<file path="config.mk">
export PLATFORM = asap7
export DESIGN_NAME = risc_v_run_ctrl
export DESIGN_NICKNAME = d
export VERILOG_FILES = /design/src/rtl/risc_v_run_pkg.sv /design/src/rtl/risc_v_imem_loader.sv /design/src/rtl/risc_v_run_ctrl.sv
export SDC_FILE = /design/constraint.sdc
export NUM_CORES = 1
export LEC_CHECK = 0
export BUFFER_PORTS_ARGS = -buffer_cell BUFx4_ASAP7_75t_R
export CAP_MARGIN = 40
export CORE_MARGIN = 1.2
export CORE_UTILIZATION = 49
export CORNER = BC
export DETAILED_ROUTE_END_ITERATION = 10
export PLACE_DENSITY_LB_ADDON = 0.25
export SYNTH_ARGS = -nofsm -noshare
export SYNTH_HDL_FRONTEND = slang
export SYNTH_SLANG_ARGS = --single-unit
</file>
<file path="constraint.sdc">
# times in ps, capacitances in fF
create_clock -name clk -period 360 [get_ports clk]
set_clock_uncertainty 10 [all_clocks]
set_input_delay 54 -clock clk [delete_from_list [all_inputs] [get_ports clk]]
set_output_delay 54 -clock clk [all_outputs]
set_load 1 [all_outputs]
</file>
<file path="src/rtl/risc_v_run_pkg.sv">
// Shared types and constants for the RISC-V run-control sequencer.
package risc_v_run_pkg;

    typedef enum logic [2:0] {
        ST_IDLE = 3'd0,
        ST_LOAD = 3'd1,
        ST_CRST = 3'd2,
        ST_RUN  = 3'd3,
        ST_DONE = 3'd4
    } run_state_e;

    localparam logic [31:0] ECALL_INSN        = 32'h0000_0073;
    localparam logic [31:0] EBREAK_INSN       = 32'h0010_0073;
    localparam logic [31:0] DEFAULT_HALT_INSN = ECALL_INSN;

endpackage

</file>
<file path="src/rtl/risc_v_imem_loader.sv">
// Streams program words into instruction memory through a valid/ready port.
module risc_v_imem_loader #(
    parameter int DATA_W  = 32,
    parameter int IMEM_AW = 8
) (
    input  logic               clk,
    input  logic               reset_n,
    input  logic               load_start,
    input  logic               load_en,
    input  logic               abort,
    input  logic [IMEM_AW:0]   num_insn,
    input  logic               ld_valid,
    input  logic [DATA_W-1:0]  ld_data,
    output logic               ld_ready,
    output logic               last_word,
    output logic               imem_we,
    output logic [IMEM_AW-1:0] imem_addr,
    output logic [DATA_W-1:0]  imem_wdata
);

    localparam logic [IMEM_AW:0] DEPTH = {1'b1, {IMEM_AW{1'b0}}};
    localparam logic [IMEM_AW:0] ONE   = {{IMEM_AW{1'b0}}, 1'b1};

    logic [IMEM_AW:0] cnt;
    logic [IMEM_AW:0] target;
    logic [IMEM_AW:0] cnt_inc;
    logic             accept;

    // A word transfers on any cycle where ld_valid && ld_ready; the producer
    // holds ld_data stable while ld_valid is high and ld_ready is low.
    assign ld_ready  = load_en & ~abort;
    assign accept    = ld_valid & ld_ready;
    assign cnt_inc   = cnt + ONE;
    assign last_word = accept && (cnt_inc == target);

    always_ff @(posedge clk or negedge reset_n) begin
        if (!reset_n) begin
            cnt        <= '0;
            target     <= '0;
            imem_we    <= 1'b0;
            imem_addr  <= '0;
            imem_wdata <= '0;
        end else begin
            if (load_start) begin
                cnt    <= '0;
                target <= (num_insn > DEPTH) ? DEPTH : num_insn;
            end else if (accept) begin
                cnt <= cnt_inc;
            end
            imem_we <= accept;
            if (accept) begin
                // cnt stays below DEPTH here, so the low bits never wrap
                imem_addr  <= cnt[IMEM_AW-1:0];
                imem_wdata <= ld_data;
            end
        end
    end

endmodule

</file>
<file path="src/rtl/risc_v_run_ctrl.sv">
// Run-control FSM: load program, pulse core reset, run until halt or budget.
module risc_v_run_ctrl
    import risc_v_run_pkg::*;
#(
    parameter int                DATA_W    = 32,
    parameter int                IMEM_AW   = 8,
    parameter int                PC_W      = 32,
    parameter int                CYC_W     = 32,
    parameter logic [DATA_W-1:0] HALT_INSN = DATA_W'(DEFAULT_HALT_INSN)
) (
    input  logic               clk,
    input  logic               reset_n,
    input  logic               start,
    input  logic               abort,
    input  logic [IMEM_AW:0]   num_insn,
    input  logic [CYC_W-1:0]   max_cycles,
    input  logic               ld_valid,
    output logic               ld_ready,
    input  logic [DATA_W-1:0]  ld_data,
    output logic               imem_we,
    output logic [IMEM_AW-1:0] imem_addr,
    output logic [DATA_W-1:0]  imem_wdata,
    input  logic [DATA_W-1:0]  core_insn,
    input  logic [PC_W-1:0]    core_pc,
    output logic               core_reset_n,
    output logic               core_run,
    output logic               running,
    output logic               done,
    output logic               timeout,
    output logic [PC_W-1:0]    halt_pc,
    output logic [CYC_W-1:0]   cycle_cnt,
    output logic [2:0]         dbg_state
);

    localparam logic [CYC_W-1:0] CYC_ONE = {{(CYC_W-1){1'b0}}, 1'b1};

    run_state_e state, state_next;
    logic       start_ok;
    logic       load_start;
    logic       last_word;
    logic       halt_hit;
    logic       budget_hit;
    logic       run_exit;

    assign start_ok   = start & ~abort & ((state == ST_IDLE) | (state == ST_DONE));
    assign load_start = start_ok & (num_insn != '0);
    assign halt_hit   = (core_insn == HALT_INSN);
    assign budget_hit = (max_cycles != '0) && ((cycle_cnt + CYC_ONE) == max_cycles);
    assign run_exit   = (state == ST_RUN) && (halt_hit || budget_hit);

    risc_v_imem_loader #(
        .DATA_W  (DATA_W),
        .IMEM_AW (IMEM_AW)
    ) u_loader (
        .clk        (clk),
        .reset_n    (reset_n),
        .load_start (load_start),
        .load_en    (state == ST_LOAD),
        .abort      (abort),
        .num_insn   (num_insn),
        .ld_valid   (ld_valid),
        .ld_data    (ld_data),
        .ld_ready   (ld_ready),
        .last_word  (last_word),
        .imem_we    (imem_we),
        .imem_addr  (imem_addr),
        .imem_wdata (imem_wdata)
    );

    always_ff @(posedge clk or negedge reset_n) begin
        if (!reset_n) begin
            state <= ST_IDLE;
        end else begin
            state <= state_next;
        end
    end

    always_comb begin
        state_next = state;
        case (state)
            ST_IDLE, ST_DONE: begin
                if (start) begin
                    state_next = (num_insn != '0) ? ST_LOAD : ST_CRST;
                end
            end
            ST_LOAD: if (last_word) state_next = ST_CRST;
            ST_CRST: state_next = ST_RUN;
            ST_RUN:  if (halt_hit || budget_hit) state_next = ST_DONE;
            default: state_next = ST_IDLE;
        endcase
        if (abort) begin
            state_next = ST_IDLE;
        end
    end

    always_ff @(posedge clk or negedge reset_n) begin
        if (!reset_n) begin
            done      <= 1'b0;
            timeout   <= 1'b0;
            halt_pc   <= '0;
            cycle_cnt <= '0;
        end else begin
            if (state == ST_CRST) begin
                cycle_cnt <= '0;
            end else if ((state == ST_RUN) && (cycle_cnt != '1)) begin
                cycle_cnt <= cycle_cnt + CYC_ONE;
            end
            if (abort || start_ok) begin
                done    <= 1'b0;
                timeout <= 1'b0;
            end else if (run_exit) begin
                // a halt seen on the budget's last cycle still counts as a clean halt
                done    <= 1'b1;
                timeout <= ~halt_hit;
                halt_pc <= core_pc;
            end
        end
    end

    assign core_reset_n = (state == ST_RUN);
    assign core_run     = (state == ST_RUN);
    assign running      = (state == ST_RUN);
    assign dbg_state    = state;

endmodule

</file>
# After elaboration in Yosys (flattened, before gate mapping)
# Index checks and enable logic that the tools add are counted.
op_classes:
  n_addsub: 2
  mul: 0
  n_div: 0
  magnitude_cmp: 1
  eq_ne: 11
  n_shift: 0
  mux: 15
  bitwise_logic: 9
  reduce_logical: 15
ops:
  columns: ["cell", "count"]
  rows:
  - ["two-way mux 32 bit", 2]
  - ["adder 32 x 1 -> 32 bit, second input constant", 1]
  - ["equality test 32 bit", 1]
  - ["equality test 32 x 7 -> 1 bit, second input constant", 1]
  - ["!= test 32 bit, second input constant", 1]
  - ["nonzero test 32 bit", 1]
  - ["two-way mux 9 bit", 3]
  - ["two-way mux 3 bit", 4]
  - ["case mux 3 bit (4 select lines)", 1]
  - ["adder 9 x 1 -> 9 bit, second input constant", 1]
  - ["equality test 9 bit", 1]
  - ["> comparator 9 bit, second input constant", 1]
  - ["nonzero test 9 bit", 1]
  - ["equality test 3 x 2 -> 1 bit, second input constant", 2]
  - ["!= test 3 bit, second input constant", 2]
  - ["nonzero test 2 bit", 3]
  - ["AND 1 bit", 5]
  - ["logical AND 1 bit", 4]
  - ["two-way mux 1 bit", 4]
  - ["equality test 3 x 1 -> 1 bit, second input constant", 1]
  - ["equality test 3 bit, second input constant", 1]
  - ["zero test 3 bit", 1]
  - ["!= test 3 x 2 -> 1 bit, second input constant", 1]
  - ["NOT 1 bit", 3]
  - ["other kinds (6)", 7]
word_totals:
  ff_bits: 128
  latchBits: 0
  mem_bits_rw: 0
  romBits: 0
  inputBits: 142
  word_cells: 63
  n_memories: 0

# Longest topological paths before layout
# Gate-level depths: netlist of the first run.
depth:
  word_depth: 7
  mapped_depth: 14

# Hierarchy
# A second synthesis of the first run with hierarchy kept.
hier_totals:
  hier_cells: 786
  area_unflattened_um2: 113.622
modules_own_cells:
  columns: ["module", "instances", "cells_per_inst", "area_per_inst_um2"]
  rows:
  - ["risc_v_run_ctrl", 1, 510, 72.361]
  - ["risc_v_imem_loader", 1, 276, 41.261]

# Least setup slack after synthesis of the first run
# No wires, ideal clock.
synth_path:
  kind: "register -> register"
  startpoint: "register cycle_cnt[10]"
  endpoint: "register halt_pc[25]"
  arrival_time_ps: 332.7
  required_ps: 335.3
  path_slack_ps: 2.6
  stages_incl_launch_ff: 15
  path_buffers: 5
  period_less_slack_ps: 357.4
  path_cell_list: "DFFASRHQNx1 -> BUFx2 -> OR4x1 -> OR4x1 -> BUFx3 -> OR3x1 -> BUFx2 -> XNOR2x2 -> AND4x1 -> AND4x1 -> AO31x2 -> BUFx6f -> BUFx6f -> AO21x1 -> OA21x2"
synth_via:
  elab_chain_len: 6
synth_rtl:
  columns: ["item", "line_no", "source"]
  rows:
  - ["from (decl)", "risc_v_run_ctrl.sv:31", "output logic [CYC_W-1:0] cycle_cnt,"]
  - ["from (signal assigned)", "risc_v_run_ctrl.sv:106", "cycle_cnt <= cycle_cnt + CYC_ONE;"]
  - ["adder 32 x 1 -> 32 bit", "risc_v_run_ctrl.sv:48", "assign budget_hit = (max_cycles != '0) && ((cycle_cnt + CYC_ONE) == max_cycles);"]
  - ["equality test 32 bit", "risc_v_run_ctrl.sv:48", null]
  - ["logical AND 1 bit", "risc_v_run_ctrl.sv:48", null]
  - ["logical OR 1 bit", "risc_v_run_ctrl.sv:49", "assign run_exit = (state == ST_RUN) && (halt_hit || budget_hit);"]
  - ["logical AND 1 bit", "risc_v_run_ctrl.sv:49", null]
  - ["AND reduction 2 bit (no source line)", null, null]
  - ["to (signal assigned)", "risc_v_run_ctrl.sv:115", "halt_pc <= core_pc;"]
  - ["to (decl)", "risc_v_run_ctrl.sv:30", "output logic [PC_W-1:0] halt_pc,"]
# Every way passes these cells.
# A chain may end at the register's enable or synchronous reset.

# Worst setup path after layout of the first run
layout_path:
  startpoint: "register cycle_cnt[6]"
  endpoint: "register halt_pc[16]"
# The elaborated chain is that of the path after synthesis.

==> impl_metrics.env, run 1 <==
export IMPL_place_area_um2=147
export IMPL_ys_seq_elements=128
export IMPL_yosysSeqAreaShare_pct=43.3
export IMPL_sequentialPowerShare_pct=31.2
export IMPL_setup_viol_count_final=0
export IMPL_end_kind="flip-flop"
export IMPL_netlist_cell_type_count=36
export IMPL_post_synth_inst_count=819
export IMPL_max_cap_viol_count=0
export IMPL_fin_crit_sh_pct=99.1
export IMPL_clock_tree_htree_level_count=4
export IMPL_drt_initial_drc_count=272
export IMPL_fp_coreArea_um2=224
export IMPL_achievable_frequency_mhz=2800
export IMPL_intPower_w=0.00134
export IMPL_switching_share_pct=33.3
export IMPL_critical_path_max_stage_delay_ps=52
export IMPL_clock_latency_ps=63
export IMPL_most_common_library_cell_in_the_layout_ignoring_fill_and_taps="BUFx4"
export IMPL_vias_in_the_first_global_route=8733
export IMPL_io_pin_count=256
export IMPL_crit_required_ps=407
export IMPL_synth_top_flop_cell="DFFASRHQNx1"
export IMPL_cts_sinks=128
export IMPL_cp_num_buf_inv=2
export IMPL_switching_power_w=0.000671
export IMPL_path_cells="OR4x1, OR4x1, BUFx6f, NOR2x1, XNOR2x2, XOR2x2, AND5x1, AO31x2, NAND2x1, BUFx6f, OA21x2"
export IMPL_wl_um=2970
export IMPL_syn_mean_instance_area_um2=0.137
export IMPL_minimum_clock_period_after_layout_ps=357
export IMPL_clkTransAtPathRegs_ps=12
export IMPL_portion_of_total_power_attributed_to_combinational_logic_pct=40.1
export IMPL_tritoncts="done"
export IMPL_number_of_antenna_violating_nets_in_the_routed_design=0
export IMPL_reg2regPathDepth=11
export IMPL_layout_drive_gt1_share_pct=41.3
export IMPL_grt_max_degree=75
export IMPL_routed_via_density=6.95
export IMPL_cpMaxStageDelayCell="DFFASRHQNx1"
export IMPL_dieHeight_um=17.5
export IMPL_grt_first_pass_wirelength_um=4480
export IMPL_core_rowCount=55
export IMPL_power_density_nw_per_um2=12900
export IMPL_cp_top_family="simple AND/OR/NAND/NOR gates"
export IMPL_worstMarginPinSlew_ps=177
export IMPL_timing_rr_start="cycle_cnt[6]"
export IMPL_fin_total_pwr_w=0.00201
export IMPL_floorplan_die_area_um2=307
export IMPL_status="finished clean"
export IMPL_area_growth_synth_to_final_pct=39.6
export IMPL_synthesis_area_um2=112
export IMPL_port_buffers=255
export IMPL_drt_pass1_iter_count=4
export IMPL_cts_max_path_buffers=2
export IMPL_design_final_nets=1405
export IMPL_die_width_um=17.5
export IMPL_async_flop_share_pct=100
export IMPL_cts_buffers_inserted=17
export IMPL_gpl_final_weighted_congestion=0.578
export IMPL_reg2reg_slack_ps=3
export IMPL_worst_path_max_fanout=32
export IMPL_drc=0
export IMPL_irDropWorstVdd_uv=5820
export IMPL_hold_class="input pin to flip-flop"
export IMPL_post_dp_hpwl_um=2300
export IMPL_timing_slew_headroom_pct=44.8
export IMPL_finalHoldViolations=0
export IMPL_critPathArrivalTime_ps=404
export IMPL_whs_path_depth=2
export IMPL_p_clk_share_pct=28.7
export IMPL_min_delay_worst_endpoint="halt_pc[27]"
export IMPL_leakage_power_nw=91.3
export IMPL_initial_core_util_pct=50.0
export IMPL_clockRootBuffer="BUFx4"
export IMPL_ys_warnings_count=1
export IMPL_total_negative_setup_slacks_ps=0
export IMPL_mostFrequentLayoutCells="BUFx4 (256), INVx1 (137), DFFASRHQNx1 (128), TIEHIx1 (128), AO21x1 (101)"
export IMPL_crit_path_start_kind="flip-flop"
export IMPL_grt_overflow_total=0
export IMPL_vias=9626
export IMPL_global_route_usage_total_pct=11.3
export IMPL_critical_path_class="flip-flop to flip-flop"
export IMPL_finalMaxSlewViolations=0
export IMPL_post_dr_wirelength_cell_um=2.14
export IMPL_design_area_um2=156
export IMPL_worst_r2r_endpoint="halt_pc[16]"
export IMPL_insertedDiodeCount=0
export IMPL_hp_start="core_pc[27]"
==> power by group through the flow <==
stage               sequential [W]  clock [W]  combinational [W]
floorplan                 0.000630          0           0.000498
global placement          0.000636          0           0.000790
detailed placement        0.000638          0           0.000796
CTS                       0.000629   0.000580           0.000804
global route              0.000635   0.000599           0.000843
finish                    0.000628   0.000578           0.000808
==> cell type report <==
type | instances | area, um^2
Sequential cell | 128 | 48.5
Timing Repair Buffer | 352 | 34.4
Tie cell | 128 | 5.60
Clock buffer | 19 | 3.83
Inverter | 137 | 5.99
Fill cell | 1143 | 67.4
Clock inverter | 12 | 1.81
Tap cell | 110 | 3.21
Multi-Input combinational cell | 499 | 52.9
==> metal layers <==
| metal | global-route usage (%) | wire, um | up-vias |
|---|---|---|---|
| M6 | 0 | 0 | 2 |
| M4 | 4.40 | 430 | 157 |
| M1 | - | - | 3560 |
| M7 | 0 | 0 | - |
| M3 | 21.8 | 1390 | 775 |
| M2 | 25.9 | 975 | 5130 |
| M5 | 3.92 | 163 | 2 |
==> flip-flops by register name, indices dropped and copies added, names as in the netlist <==
signal	flops
cycle_cnt	32
halt_pc	32
u_loader.imem_wdata	32
u_loader.cnt	9
u_loader.target	9
u_loader.imem_addr	8
dbg_state	3
done	1
timeout	1
u_loader.imem_we	1
==> cells in the mapped netlist, types with 2 or more instances <==
master       instances  area, um^2
OAI21x1             29        3.38
OA21x2              62        6.33
OR3x1               30        2.62
OR2x2               11       0.962
BUFx6f               6       0.875
AND3x1              55        4.81
AO32x1               6       0.700
OA211x2              7       0.816
AND5x2               2       0.583
AOI22x1              3       0.437
XOR2x2              19        3.05
AND2x2              10       0.875
AND5x1               4       0.467
AND4x1               9       0.919
NOR2x1              20        1.75
XNOR2x2             27        4.33
NAND2x1             16        1.40
OR4x1               39        3.98
BUFx2               41        2.99
OR5x1               12        1.40
INVx1              137        5.99
BUFx3                7       0.612
OAI22x1              4       0.583
NOR3x1               6       0.962
DFFASRHQNx1        128        48.5
AOI21x1             11        1.28
AO21x1             101        8.84
AO22x1               9        1.18
==> cell families (layout without fill, tap and decap cells) <==
| logic type | Yosys count | after routing | share of synthesized area (%) |
|---|---|---|---|
| other | 1 | 128 | 0.0391 |
| AND/OR/NAND/NOR | 215 | 215 | 18.7 |
| flip-flops | 128 | 128 | 43.3 |
| buffers and inverters | 191 | 520 | 9.35 |
| AO/OA/AOI/OAI | 238 | 238 | 22.0 |
| XOR/XNOR | 46 | 46 | 6.59 |
==> what timing repair did <==
action,in CTS,in global routing
hold buffers,17,21
resized for setup,0,1
hold endpoints to repair,17,21
endpoints found under the setup margin,0,27
setup buffers,0,5
==> metrics by stage <==
step	util [%]	instances	setup WS (ps)	hold slack [ps]
6_report	69.9	1385	3.06	3.17
4_1_cts	69.0	1359	6.75	0.00502
3_3_place_gp	65.9	1311	14.9	29.3
3_5_place_dp	65.9	1311	10.3	29.7
2_1_floorplan	-	946	2.64	27.1
5_1_grt	69.9	1385	-0.819	0.234
==> worst max-delay path by stage <==
stage	from	to	slack (ps)	depth (start not counted)
6_report	cycle_cnt[6]	halt_pc[16]	3	11
5_1_grt	cycle_cnt[3]	halt_pc[21]	-0.8	11
4_1_cts	cycle_cnt[2]	halt_pc[27]	7	11
3_5_place_dp	cycle_cnt[2]	dbg_state[0]	10	11
3_3_place_gp	cycle_cnt[4]	dbg_state[0]	15	11
2_1_floorplan	cycle_cnt[10]	halt_pc[25]	3	14
(Power assumes the default switching activity.)
==> run 2: changes to the inputs <==
==> constraint.sdc (replaced) <==
# times in ps, capacitances in fF
create_clock -name clk -period 295 [get_ports clk]
set_clock_uncertainty 10 [all_clocks]
set_input_delay 59 -clock clk [delete_from_list [all_inputs] [get_ports clk]]
set_output_delay 59 -clock clk [all_outputs]
set_load 1 [all_outputs]
==> impl_metrics.env, run 2 (synthesis gave the netlist of run 1 again) <==
export IMPL_setup_viol_count_final=69
export IMPL_cp_top_family="simple AND/OR/NAND/NOR gates"
export IMPL_pre_cts_ws_ps=-51.8
export IMPL_clockRootBuffer="BUFx4"
export IMPL_number_of_antenna_violating_nets_in_the_routed_design=0
export IMPL_intPower_w=0.00169
export IMPL_tritoncts="done"
export IMPL_core_rowCount=55
export IMPL_hold_fix_buffer_count_after_cts=0
export IMPL_timing_slew_headroom_pct=49.6
export IMPL_portion_of_total_power_attributed_to_combinational_logic_pct=43.2
export IMPL_cts_max_path_buffers=2
export IMPL_finalMaxSlewViolations=0
export IMPL_most_common_library_cell_in_the_layout_ignoring_fill_and_taps="BUFx4"
export IMPL_worst_path_max_fanout=7
export IMPL_drt_initial_drc_count=255
export IMPL_grt_overflow_total=0
export IMPL_path_cells="OR4x1, BUFx3, OR4x1, BUFx6f, OA31x2, AOI221x1, AND5x2, AND5x2, AO31x2, BUFx6f, AO21x1, OA21x2"
export IMPL_cts_sinks=128
export IMPL_insertedDiodeCount=0
export IMPL_routed_via_density=6.89
export IMPL_grt_max_degree=54
export IMPL_area_of_the_multi_input_gates_um2=53.6
export IMPL_hold_class="input pin to asynchronous set/reset pin"
export IMPL_drt_pass1_iter_count=4
export IMPL_switching_power_w=0.000855
export IMPL_wl_um=3200
export IMPL_end_kind="flip-flop"
export IMPL_floorplan_die_area_um2=307
export IMPL_reg2regPathDepth=12
export IMPL_port_buffers=255
export IMPL_switching_share_pct=33.5
export IMPL_timing_rr_start="cycle_cnt[8]"
export IMPL_io_pin_count=256
export IMPL_design_final_nets=1487
export IMPL_crit_required_ps=332
export IMPL_fin_crit_sh_pct=118
export IMPL_layout_drive_gt1_share_pct=45.1
export IMPL_critical_path_class="flip-flop to flip-flop"
export IMPL_post_dp_hpwl_um=2440
export IMPL_layout_area_seq_um2=48.5
export IMPL_sequentialPowerShare_pct=29.7
export IMPL_cp_num_buf_inv=3
export IMPL_initial_core_util_pct=50.0
export IMPL_fin_util_pct=74.2
export IMPL_power_density_nw_per_um2=15300
export IMPL_max_cap_viol_count=0
export IMPL_cts_buffers_inserted=17
export IMPL_crit_path_start_kind="flip-flop"
export IMPL_finalHoldViolations=2
export IMPL_grt_setup_unrepaired="true"
export IMPL_biggestRegsByFlops="cycle_cnt x32, halt_pc x32, u_loader.imem_wdata x32"
export IMPL_worst_r2r_endpoint="halt_pc[12]"
export IMPL_minimum_clock_period_after_layout_ps=350
export IMPL_grt_first_pass_wirelength_um=4880
export IMPL_mostFrequentLayoutCells="BUFx4 (256), BUFx3 (149), INVx1 (137)"
export IMPL_area_growth_synth_to_final_pct=48.3
export IMPL_gpl_final_weighted_congestion=0.594
export IMPL_fp_coreArea_um2=224
export IMPL_status="finished with violations"
export IMPL_clock_tree_htree_level_count=4
export IMPL_reg2reg_slack_ps=-55
export IMPL_worstMarginPinSlew_ps=161
export IMPL_clock_latency_ps=64
export IMPL_die_width_um=17.5
export IMPL_leakage_power_nw=106
export IMPL_critical_path_max_stage_delay_ps=52
export IMPL_irDropWorstVdd_uv=7780
export IMPL_violations="hold timing, setup timing"
export IMPL_global_route_usage_total_pct=12.4
export IMPL_fillCellCount=1105
export IMPL_drc=0
export IMPL_dieHeight_um=17.5
export IMPL_vias=10100
export IMPL_clkTransAtPathRegs_ps=12
export IMPL_p_clk_share_pct=27.1
export IMPL_vias_in_the_first_global_route=9592
export IMPL_post_dr_wirelength_cell_um=2.18
export IMPL_critPathArrivalTime_ps=387
export IMPL_setup_slack_after_layout_ps=-54.6
export IMPL_achievable_frequency_mhz=2860
export IMPL_cpMaxStageDelayCell="DFFASRHQNx1"
export IMPL_hold_ws_ps=-1.80
run 2: changes by cell type in the layout (fill, tap and decap cells not counted), moves of 2 or more:
cell / change
BUFx2: -35
INVx5: -2
BUFx6f: +18
BUFx3: +98
BUFx12: -2
CKINVDCx6p67: +2
INVx4: +2
run 2: repair_timing:
| action | in CTS | in global routing |
|---|---|---|
| gates resized for setup | 19 | 8 |
| cloned | 7 | 0 |
| hold endpoints to repair | 0 | 0 |
| endpoints found under the setup margin | 69 | 70 |
| setup buffers | 18 | 17 |
| pin swaps | 11 | 22 |
run 2: how the worst max path moves through the flow:
stage	to	from	cells after the start	slack, ps
after global routing	halt_pc[7]	cycle_cnt[10]	12	-55
after detailed placement	halt_pc[15]	cycle_cnt[2]	11	-52
final	halt_pc[12]	cycle_cnt[8]	12	-55
after global placement	halt_pc[16]	cycle_cnt[3]	11	-48
after CTS	halt_pc[7]	cycle_cnt[8]	12	-47
after floorplan	halt_pc[25]	cycle_cnt[7]	14	-59
run 2: through the flow:
step | instance area (um^2) | instances | TNS, ps | hold slack [ps] | power, W
floorplan | 118 | 946 | -2298 | 28.1 | 0.00139
global placement | 155 | 1396 | -2335 | 29.3 | 0.00178
detailed placement | 155 | 1396 | -2489 | 29.7 | 0.00179
CTS | 165 | 1453 | -2134 | 3.13 | 0.00253
global route | 166 | 1468 | -3103 | -0.520 | 0.00263
finish | 166 | 1468 | -2932 | -1.80 | 0.00255
run 2: power groups by stage:
stage	registers [W]	clock network (W)	logic, W
detailed placement	0.000772	0	0.00102
CTS	0.000761	0.000695	0.00107
finish	0.000756	0.000691	0.00110
global placement	0.000768	0	0.00101
floorplan	0.000768	0	0.000621
global route	0.000764	0.000719	0.00115
run 2: worst reg2reg max path: cells and delay by family, from the launching register on:
kind / cells / stage delay, ps
and+or+nand+nor: 4 / 120
AOI/OAI and AO/OA: 5 / 97
DFF: 1 / 52
buffers and inverters: 3 / 56
run 2: metal layers:
layer	up-vias	wire length [um]	global-route usage, %
M1	3728	-	-
M2	5350	1050	27.9
M3	849	1530	25.0
M4	172	445	4.36
M5	6	165	3.70
M6	4	1	0
M7	-	0	0
run 2: area by class of cell:
type / instances / area share, %
clock buffers: 18 / 2.13
multi-input cells: 500 / 32.3
well taps: 110 / 1.93
inverters: 137 / 3.61
flip-flops and latches: 128 / 29.2
clock inverters: 14 / 1.49
tie cells: 128 / 3.37
repair buffers: 433 / 25.9
==> run 3: changes to the inputs <==
--- a/config.mk
+++ b/config.mk
@@ -7,8 +7,9 @@
 export LEC_CHECK = 0
 export BUFFER_PORTS_ARGS = -buffer_cell BUFx4_ASAP7_75t_R
 export CAP_MARGIN = 40
-export CORE_MARGIN = 1.2
-export CORE_UTILIZATION = 49
+export CELL_PAD_IN_SITES_DETAIL_PLACEMENT = 1
+export CELL_PAD_IN_SITES_GLOBAL_PLACEMENT = 1
+export CORE_UTILIZATION = 38
 export CORNER = BC
 export DETAILED_ROUTE_END_ITERATION = 10
 export PLACE_DENSITY_LB_ADDON = 0.25
==> impl_metrics.env, run 3 (synthesis gave the netlist of run 1 again) <==
export IMPL_end_kind="flip-flop"
export IMPL_vias_in_the_first_global_route=9478
export IMPL_status="finished with violations"
export IMPL_clockRootBuffer="BUFx4"
export IMPL_design_final_nets=1454
export IMPL_fin_util_pct=55.8
export IMPL_crit_path_start_kind="flip-flop"
export IMPL_biggestRegsByFlops="cycle_cnt x32, halt_pc x32, u_loader.imem_wdata x32"
export IMPL_irDropWorstVdd_uv=6660
export IMPL_leakage_power_nw=103
export IMPL_core_rowCount=63
export IMPL_violations="setup timing"
export IMPL_place_detailed_instances=1400
export IMPL_tritoncts="done"
export IMPL_floorplan_die_area_um2=367
export IMPL_wl_um=3270
export IMPL_cts_buffers_inserted=17
export IMPL_setup_viol_count_final=68
export IMPL_fp_coreArea_um2=291
export IMPL_finalNonFillerCells=1451
export IMPL_route_m3_wl_um=1530
export IMPL_grt_overflow_total=0
export IMPL_timing_rr_start="cycle_cnt[3]"
export IMPL_m4RoutedLength_um=345
export IMPL_hold_ws_ps=5.48
export IMPL_min_delay_worst_endpoint="halt_pc[15]"
export IMPL_area_growth_synth_to_final_pct=45.2
export IMPL_dieHeight_um=19.2
export IMPL_minimum_clock_period_after_layout_ps=344
export IMPL_post_dp_hpwl_um=2590
export IMPL_clkTransAtPathRegs_ps=12
export IMPL_number_of_antenna_violating_nets_in_the_routed_design=0
export IMPL_fillCellCount=2111
export IMPL_worst_path_max_fanout=12
export IMPL_dr_max_layer_used="M5"
export IMPL_initial_core_util_pct=38.4
export IMPL_vias=9903
export IMPL_worstMarginPinSlew_ps=116
export IMPL_timing_slew_headroom_pct=63.9
export IMPL_grt_max_degree=67
export IMPL_hold_class="input pin to flip-flop"
export IMPL_hp_start="core_pc[15]"
export IMPL_die_width_um=19.2
export IMPL_cts_sinks=128
export IMPL_cts_max_path_buffers=2
export IMPL_post_dr_wirelength_cell_um=2.25
export IMPL_whs_path_depth=2
export IMPL_drt_pass1_iter_count=3
export IMPL_clock_tree_htree_level_count=4
export IMPL_reg2regPathDepth=11
export IMPL_area_of_the_multi_input_gates_um2=53.5
export IMPL_layout_area_seq_um2=48.5
export IMPL_finalHoldViolations=0
export IMPL_cpMaxStageDelayCell="DFFASRHQNx1"
export IMPL_routed_via_density=6.82
export IMPL_fin_crit_sh_pct=117
export IMPL_power_density_nw_per_um2=15600
export IMPL_reg2reg_slack_ps=-49
export IMPL_total_negative_setup_slacks_ps=-2020
export IMPL_mostFrequentLayoutCells="BUFx4 (256), INVx1 (137), DFFASRHQNx1 (128), TIEHIx1 (128), BUFx3 (117)"
export IMPL_most_common_library_cell_in_the_layout_ignoring_fill_and_taps="BUFx4"
export IMPL_drt_initial_drc_count=232
export IMPL_grt_setup_unrepaired="true"
export IMPL_worst_setup_path_startpoint="cycle_cnt[3]"
export IMPL_global_route_usage_total_pct=10.7
export IMPL_max_cap_viol_count=0
export IMPL_crit_required_ps=332
export IMPL_critical_path_max_stage_delay_ps=47
export IMPL_worst_r2r_endpoint="halt_pc[10]"
export IMPL_gpl_final_weighted_congestion=0.577
export IMPL_finalMaxSlewViolations=0
export IMPL_pre_cts_ws_ps=-51.6
export IMPL_insertedDiodeCount=0
export IMPL_io_pin_count=256
export IMPL_critPathArrivalTime_ps=381
export IMPL_detail_route_wirelength_m2_um=1250
export IMPL_layout_drive_gt1_share_pct=43.8
export IMPL_critical_path_class="flip-flop to flip-flop"
export IMPL_clock_latency_ps=63
export IMPL_setup_slack_after_layout_ps=-49.1
export IMPL_achievable_frequency_mhz=2910
export IMPL_grt_first_pass_wirelength_um=4990
export IMPL_path_cells="OR5x1, OR3x1, OR4x1, BUFx3, AND2x2, XNOR2x2, AND4x1, AO31x2, BUFx6f, AO21x1, OA21x2"
export IMPL_drc=0
export IMPL_port_buffers=255
run 3: changes by cell type in the layout (fill, tap and decap cells not counted), sizes merged:
| cell | change |
|---|---|
| AO31 | -1 |
| BUF | -30 |
| OR2 | +1 |
| CKINVDC | -5 |
| INV | +2 |
run 3: routing by layer:
layer | GRT usage [%] | vias up
M4 | 3.18 | 149
M7 | 0 | -
M5 | 3.33 | 0
M2 | 25.1 | 5441
M1 | - | 3660
M3 | 21.1 | 653
M6 | 0 | 0
run 3: layout make-up:
type | instances | area share (%)
Tie cell | 128 | 3.44
Clock buffer | 21 | 2.51
Timing Repair Buffer | 400 | 24.8
Inverter | 137 | 3.69
Sequential cell | 128 | 29.8
Clock inverter | 11 | 0.574
Multi-Input combinational cell | 500 | 32.9
Tap cell | 126 | 2.26
run 3: per-stage QoR:
stage | power, W | cell area, um^2
after detailed placement | 0.00180 | 155
final | 0.00253 | 163
after global routing | 0.00262 | 163
after CTS | 0.00254 | 162
after global placement | 0.00179 | 155
after floorplan | 0.00139 | 118
run 3: where the power goes:
group / leakage, nW / internal [W] / switching (W)
Combinational: 84.8 / 0.000616 / 0.000461
Sequential: 13.5 / 0.000688 / 0.0000698
Clock: 4.54 / 0.000406 / 0.000293
Total: 103 / 0.00171 / 0.000823
run 3: timing repair:
action                     CTS  global route
gates cloned                 1             0
pin swaps                   12            13
setup buffers               12             7
hold buffers                 1             0
gates resized for setup     20             8
setup endpoints to repair   67            68
hold endpoints to repair    20             0
run 3: worst max path at each step:
stage / endpoint / slack (ps) / cells after the start
3_3_place_gp: halt_pc[11] / -46 / 12
5_1_grt: halt_pc[10] / -55 / 11
6_report: halt_pc[10] / -49 / 11
3_5_place_dp: halt_pc[14] / -52 / 12
2_1_floorplan: halt_pc[25] / -59 / 14
4_1_cts: halt_pc[25] / -47 / 11
run 3: critical path, delay by kind of cell, from the launching register on:
family	cells	cell delay [ps]
AO/OA/AOI/OAI	3	57
XOR/XNOR	1	21
buffers and inverters	2	36
flip-flops	1	47
AND/OR/NAND/NOR	5	151
